### src/rtl/decode_lane_arbiter.sv
// Two-lane fetch arbiter: per-lane FIFOs feeding one registered instruction stream
// into the shared format decoders, round-robin between lanes, with stall and per-lane flush.
module decode_lane_arbiter #(
   parameter int addressWidth            = 64,
   parameter int instructionWidth        = 32,
   parameter int PidSize                 = 20,
   parameter int TidSize                 = 16,
   parameter int instructionCounterWidth = 64,
   parameter int fifoDepth               = 4,
   parameter int fifoPtrWidth            = 2
) (
   input  logic                                 clock_i,
   input  logic                                 reset_i,
   input  logic                                 stall_i,
   input  logic [1:0]                           flush_i,
   input  logic [1:0]                           laneEnable_i,
   output logic [1:0]                           laneReady_o,
   input  logic [2*instructionWidth-1:0]        laneInstruction_i,
   input  logic [2*addressWidth-1:0]            laneAddress_i,
   input  logic [1:0]                           laneIs64Bit_i,
   input  logic [2*PidSize-1:0]                 lanePid_i,
   input  logic [2*TidSize-1:0]                 laneTid_i,
   input  logic [2*instructionCounterWidth-1:0] laneMajId_i,
   output logic                                 enable_o,
   output logic [instructionWidth-1:0]          instruction_o,
   output logic [5:0]                           instructionOpcode_o,
   output logic [addressWidth-1:0]              instructionAddress_o,
   output logic                                 is64Bit_o,
   output logic [PidSize-1:0]                   instructionPid_o,
   output logic [TidSize-1:0]                   instructionTid_o,
   output logic [instructionCounterWidth-1:0]   instructionMajId_o,
   output logic                                 grantLane_o,
   output logic [1:0]                           overflow_o
);

   typedef struct packed {
      logic [instructionWidth-1:0]        instruction;
      logic [addressWidth-1:0]            address;
      logic                               is64Bit;
      logic [PidSize-1:0]                 pid;
      logic [TidSize-1:0]                 tid;
      logic [instructionCounterWidth-1:0] majId;
   } entryType;

   localparam logic [fifoPtrWidth:0] fullCount = (fifoPtrWidth + 1)'(fifoDepth);

   entryType                fifoMem [2][fifoDepth];
   entryType                laneEntry [2];
   logic [fifoPtrWidth:0]   count [2];
   logic [fifoPtrWidth-1:0] readPtr [2];
   logic [fifoPtrWidth-1:0] writePtr [2];
   logic [1:0]              laneReady;
   logic [1:0]              eligible;
   logic [1:0]              pushEnable;
   logic [1:0]              popEnable;
   logic                    grantValid;
   logic                    grantLane;
   logic                    priorityLane;
   logic                    enableReg;
   logic                    grantLaneReg;
   logic [1:0]              overflowReg;
   entryType                outEntry;

   // Lane 0 occupies the upper half of every packed lane bus.
   for (genvar n = 0; n < 2; n++) begin : gLaneUnpack
      assign laneEntry[n] = {laneInstruction_i[(1-n)*instructionWidth +: instructionWidth],
                             laneAddress_i[(1-n)*addressWidth +: addressWidth],
                             laneIs64Bit_i[1-n],
                             lanePid_i[(1-n)*PidSize +: PidSize],
                             laneTid_i[(1-n)*TidSize +: TidSize],
                             laneMajId_i[(1-n)*instructionCounterWidth +: instructionCounterWidth]};
   end

   always_comb begin
      for (int n = 0; n < 2; n++) begin
         laneReady[n]  = (count[n] != fullCount);
         pushEnable[n] = laneEnable_i[n] && laneReady[n] && !flush_i[n];
         eligible[n]   = (count[n] != '0) && !flush_i[n];
      end
   end

   // NOTE: every always_comb output gets a default first so no latch is inferred.
   always_comb begin
      grantValid = |eligible;
      grantLane  = (&eligible) ? priorityLane : eligible[1];
      popEnable  = 2'b00;
      if (!stall_i && grantValid) popEnable[grantLane] = 1'b1;
   end

   // NOTE: sequential state uses non-blocking assignments only.
   always_ff @(posedge clock_i or posedge reset_i) begin
      if (reset_i) begin
         for (int n = 0; n < 2; n++) begin
            count[n]    <= '0;
            readPtr[n]  <= '0;
            writePtr[n] <= '0;
         end
         overflowReg <= 2'b00;
      end else begin
         for (int n = 0; n < 2; n++) begin
            if (laneEnable_i[n] && !laneReady[n]) overflowReg[n] <= 1'b1;
            if (flush_i[n]) begin
               count[n]    <= '0;
               readPtr[n]  <= '0;
               writePtr[n] <= '0;
            end else begin
               if (pushEnable[n]) writePtr[n] <= writePtr[n] + 1'b1;
               if (popEnable[n]) readPtr[n] <= readPtr[n] + 1'b1;
               if (pushEnable[n] && !popEnable[n]) count[n] <= count[n] + 1'b1;
               else if (popEnable[n] && !pushEnable[n]) count[n] <= count[n] - 1'b1;
            end
         end
      end
   end

   // NOTE: FIFO storage is not reset; the counts and pointers alone define validity.
   always_ff @(posedge clock_i) begin
      for (int n = 0; n < 2; n++) begin
         if (pushEnable[n]) fifoMem[n][writePtr[n]] <= laneEntry[n];
      end
   end

   always_ff @(posedge clock_i or posedge reset_i) begin
      if (reset_i) begin
         outEntry     <= '0;
         enableReg    <= 1'b0;
         grantLaneReg <= 1'b0;
         priorityLane <= 1'b0;
      end else if (!stall_i) begin
         if (grantValid) begin
            outEntry     <= fifoMem[grantLane][readPtr[grantLane]];
            enableReg    <= 1'b1;
            grantLaneReg <= grantLane;
            priorityLane <= ~grantLane;
         end else begin
            enableReg <= 1'b0;
         end
      end else if (flush_i[grantLaneReg]) begin
         // A flushed lane must not keep its instruction in front of the decoders while stalled.
         enableReg <= 1'b0;
      end
   end

   assign laneReady_o          = laneReady;
   assign overflow_o           = overflowReg;
   assign enable_o             = enableReg;
   assign grantLane_o          = grantLaneReg;
   assign instruction_o        = outEntry.instruction;
   assign instructionOpcode_o  = outEntry.instruction[instructionWidth-1 -: 6];
   assign instructionAddress_o = outEntry.address;
   assign is64Bit_o            = outEntry.is64Bit;
   assign instructionPid_o     = outEntry.pid;
   assign instructionTid_o     = outEntry.tid;
   assign instructionMajId_o   = outEntry.majId;

endmodule

### config.mk
export PLATFORM = ihp-sg13g2
export DESIGN_NAME = decode_lane_arbiter
export DESIGN_NICKNAME = d
export VERILOG_FILES = /design/src/rtl/decode_lane_arbiter.sv
export SDC_FILE = /design/constraint.sdc
export NUM_CORES = 2
export LEC_CHECK = 0
export ABC_AREA = 0
export BUFFER_PORTS_ARGS = -buffer_cell sg13g2_buf_2
export CAP_MARGIN = 20
export CORE_MARGIN = 35
export CORE_UTILIZATION = 54
export CTS_BUF_LIST = sg13g2_buf_2
export CTS_CLUSTER_DIAMETER = 80
export CTS_CLUSTER_SIZE = 7
export DETAILED_ROUTE_END_ITERATION = 10
export PLACE_DENSITY = 0.87
export SLEW_MARGIN = 20
export SYNTH_ARGS = -nofsm -noshare
export SYNTH_HDL_FRONTEND = slang
export SYNTH_SLANG_ARGS = --single-unit
### constraint.sdc
create_clock -name clock_i -period 8.5 [get_ports clock_i]
set_input_delay 0.425 -clock clock_i [delete_from_list [all_inputs] [get_ports clock_i]]
set_output_delay 0.425 -clock clock_i [all_outputs]
set_load 0.1 [all_outputs]
==> results by group <==
Clock tree
  • Inserted Clock Buffers: around 340
  • Setup bufs post-CTS: 0
  • Max Root-Sink Buffers: 4
  • CTS tree: done
  • Later-pin clock latency in the skew report: between 0.9 and 1 ns
  • Post-CTS Hold Buffers: 404
  • CTS H-tree depth: 6
  • Clock root buffer: buf_2
  • CTS clk-pin slew, worst paths: roughly 0.1 ns
  • CTS resizes: 0
  • Clock sink count: around 1800

Timing
  • Rel. slew slack: 0.503
  • Pins over their fanout limit: 1
  • Fin. Hold Viols: 0
  • Setup Skew: about 0.094 ns
  • RSZ-0062 raised after global routing: false
  • Clock period minus worst slack: roughly 3.4 ns
  • Setup ws final: 5.13 ns
  • Period utilisation layout: 0.396
  • Fin Hold WS: around 0.18 ns
  • Setup-failing EPs final: 0
  • Transition time at the pin with the least slew margin: 1.25 ns
  • Max Fclk: around 0.30 GHz
  • Max-slew violation count: 0
  • Total negative setup slack: 0 ns

Worst setup path
  • Critical Path End Type: register
  • Worst stage delay on the critical path: 0.48 ns
  • Worst r2r src: count[3]$_DFFE_PP0P_
  • CP Cell Sequence: dlygate4sd3_1 -> dlygate4sd3_1 -> buf_2 -> nor2_1 -> a221oi_1 -> mux2_2 -> buf_1 -> buf_1 -> buf_1 -> buf_1 -> buf_1 -> buf_1 -> a221oi_1 -> o21ai_1
  • WS Path Type: input port to register
  • Worst Setup SP: flush_i[0]
  • CP Max Fanout: 8
  • Critical Path RT: between 9 and 10 ns
  • Most used cell, CP: buf_1
  • Critical Path AT: ~4.1 ns
  • Startpoint types: input port
  • Slowest-stage cell, CP: a221oi_1

Floorplan
  • Initial Util: 0.546
  • Tapcells: 0
  • Core area: 0.275 sq mm
  • Die Ht: about 600 um
  • Die width: about 600 um
  • Cell Rows: 138
  • Ports: slightly above 600
  • Die area: ~0.36 sq mm

Global routing
  • Antenna violations before repair: 8
  • Global-route usage over all layers: 0.120
  • Total gr overflow: 0
  • First-pass GRT wire length: around 490000 um
  • Largest net degree at the start of global routing: 17
  • Vias in the first global route: 59100

Logic synthesis
  • Commonest cells in the synthesized netlist: mux2_1, dfrbpq_1, o21ai_1, buf_4, inv_1
  • Sequential share of the synthesized area: 0.585
  • Top post-synthesis cells by area: dfrbpq_1, mux2_1, mux4_1, o21ai_1, buf_8
  • Area share of the largest cell type after synthesis: 0.585
  • Cell Area, Synth: between 0.15 and 0.2 sq mm
  • Main flop type after synthesis: dfrbpq_1
  • Most numerous cell in the Yosys netlist: mux2_1
  • Mean Syn Cell Area: 25.9 sq um
  • Distinct cells, synth: 36
  • Yosys reg bits: ~1800
  • Cells after Synth: approximately 5800
  • Syn. warnings: 1
  • Synth area leader: dfrbpq_1

Power
  • Sequential power share: 0.634
  • Clock Power Share: 0.116
  • Maximum VDD drop: approximately 2900 uV
  • NetSw: around 6.9 mW
  • Int Pwr: 18.3 mW
  • Pwr dens: 140 mW/mm^2
  • Combinational share of power: 0.250
  • Sw Share: 0.273
  • Leakage: about 7300 nW

Placed design
  • Inst Count DP: 8133
  • Final HPWL DP: roughly 260000 um
  • IO Port Bufs: 609
  • GP Congestion: around 0.55
  • Pre-CTS setup slack: between 5 and 6 ns

Routing
  • WL final: around 390000 um
  • Iter 0 DRT Violations: between 5000 and 6000
  • Wirelength per Cell: between 40 and 50 um
  • Final ANT Viol Nets: 0
  • Metal3 wire length: ~150000 um
  • Vias: around 61000
  • Drt pass-1 iters: 5
  • Routed wire length on Metal4: 31600 um
  • Vias/cell: about 6.6
  • WL Metal2: between 200000 and 250000 um
  • DRC viols: 0

Status
  • Status: finished, violations left
  • Violated checks: max-fanout violations

Finish
  • Share of cells above drive strength 1: 0.105
  • Fin cells: ~9300
  • Synthesis-to-layout area growth: 20.2%
  • Nets@finish: ~9600

Min path
  • Hold path startpoint: laneInstruction_i[29]
  • HP Class: input port to register

Job
  • Number of max-cap violations: 0
[worst max-delay path, delay by kind of cell]
kind | cells | cell delay (ns)
AOI/OAI and AO/OA | 3 | 0.76
buffers and inverters | 9 | 2.48
muxes | 1 | 0.34
and+or+nand+nor | 1 | 0.08
[power groups by stage]
stage | Sequential [mW] | Clock [mW] | Combinational, mW
2_1_floorplan | 17.2 | 0 | 3.17
3_5_place_dp | 16.1 | 0 | 5.81
3_3_place_gp | 16.0 | 0 | 5.69
6_report | 16.0 | 2.92 | 6.30
5_1_grt | 16.1 | 3.15 | 6.65
4_1_cts | 15.9 | 2.70 | 5.98
[registers in the layout, indices dropped and copies added, names as in the netlist]
register	count
grantLane_o	1
instructionTid_o	16
enable_o	1
fifoMem	1576
writePtr	4
is64Bit_o	1
instructionPid_o	20
overflow_o	2
priorityLane	1
count	6
instructionMajId_o	64
readPtr	4
instructionAddress_o	64
instruction_o	32
[final cells by class]
class	instances	area (sq um)
tie	1576	11400
antenna	1	5.44
fill	11400	94500
sequential	1792	87800
clock inverter	10	85.3
timing repair buffer	1994	22500
multi-input combinational	3395	54600
inverter	141	769
clock buffer	353	3200
[final timing paths]
| kind | to | slack (ns) | cells after the start |
|---|---|---|---|
| hold reg to reg | instructionPid_o[15]$_DFFE_PP0P_ | 0.30 | 2 |
| min in group asynchronous | instructionMajId_o[29]$_DFFE_PP0P_ | 0.56 | 4 |
| hold / removal | fifoMem[1][194]$_DFFE_PP_ | 0.18 | 3 |
| setup reg to reg | instructionMajId_o[59]$_DFFE_PP0P_ | 5.20 | 12 |
| setup / recovery | instructionMajId_o[59]$_DFFE_PP0P_ | 5.13 | 14 |
| max in group asynchronous | instructionAddress_o[10]$_DFFE_PP0P_ | 5.86 | 10 |
[layer usage]
| layer | global-route usage | vias up | part of all wire |
|---|---|---|---|
| Metal5 | 0 | - | 0.00093 |
| Metal2 | 0.300 | 29700 | 0.52 |
| Metal4 | 0.00673 | 60 | 0.082 |
| Metal3 | 0.184 | 3140 | 0.40 |
| Metal1 | - | 27800 | - |
[stage by stage]
stage                     total power [mW]   util  instance area, sq um
after floorplan                       20.4      -                162000
after CTS                             24.5  0.635                175000
final                                 25.2  0.656                180000
after global routing                  25.9  0.656                180000
after global placement                21.7  0.599                165000
after detailed placement              21.9  0.599                165000
[logic make-up (layout without fill, tap and decap cells)]
kind of cell,Yosys count,after routing,share of synthesized area
other cells,1,1577,0.0000483
flops,1792,1792,0.585
compound gates,635,635,0.0431
xor+xnor,11,11,0.00106
buf+inv,605,2498,0.0515
simple gates,469,469,0.0279
mux,2280,2280,0.292
[placed cells by master, fill, tap and decap left out, drive strengths merged, types with 4 or more instances in the layout]
cell            n
tiehi        1576
dfrbpq       1792
nand3         132
a21oi          63
nor2           30
nand2b         15
mux4          122
nor2b          47
nand2          54
a221oi        130
inv           151
nor4            4
buf          1582
and2          137
and3           13
mux2         2158
dlygate4sd3   765
xnor2           8
nor3           26
o21ai         439
Power figures use the tool's default switching activity.
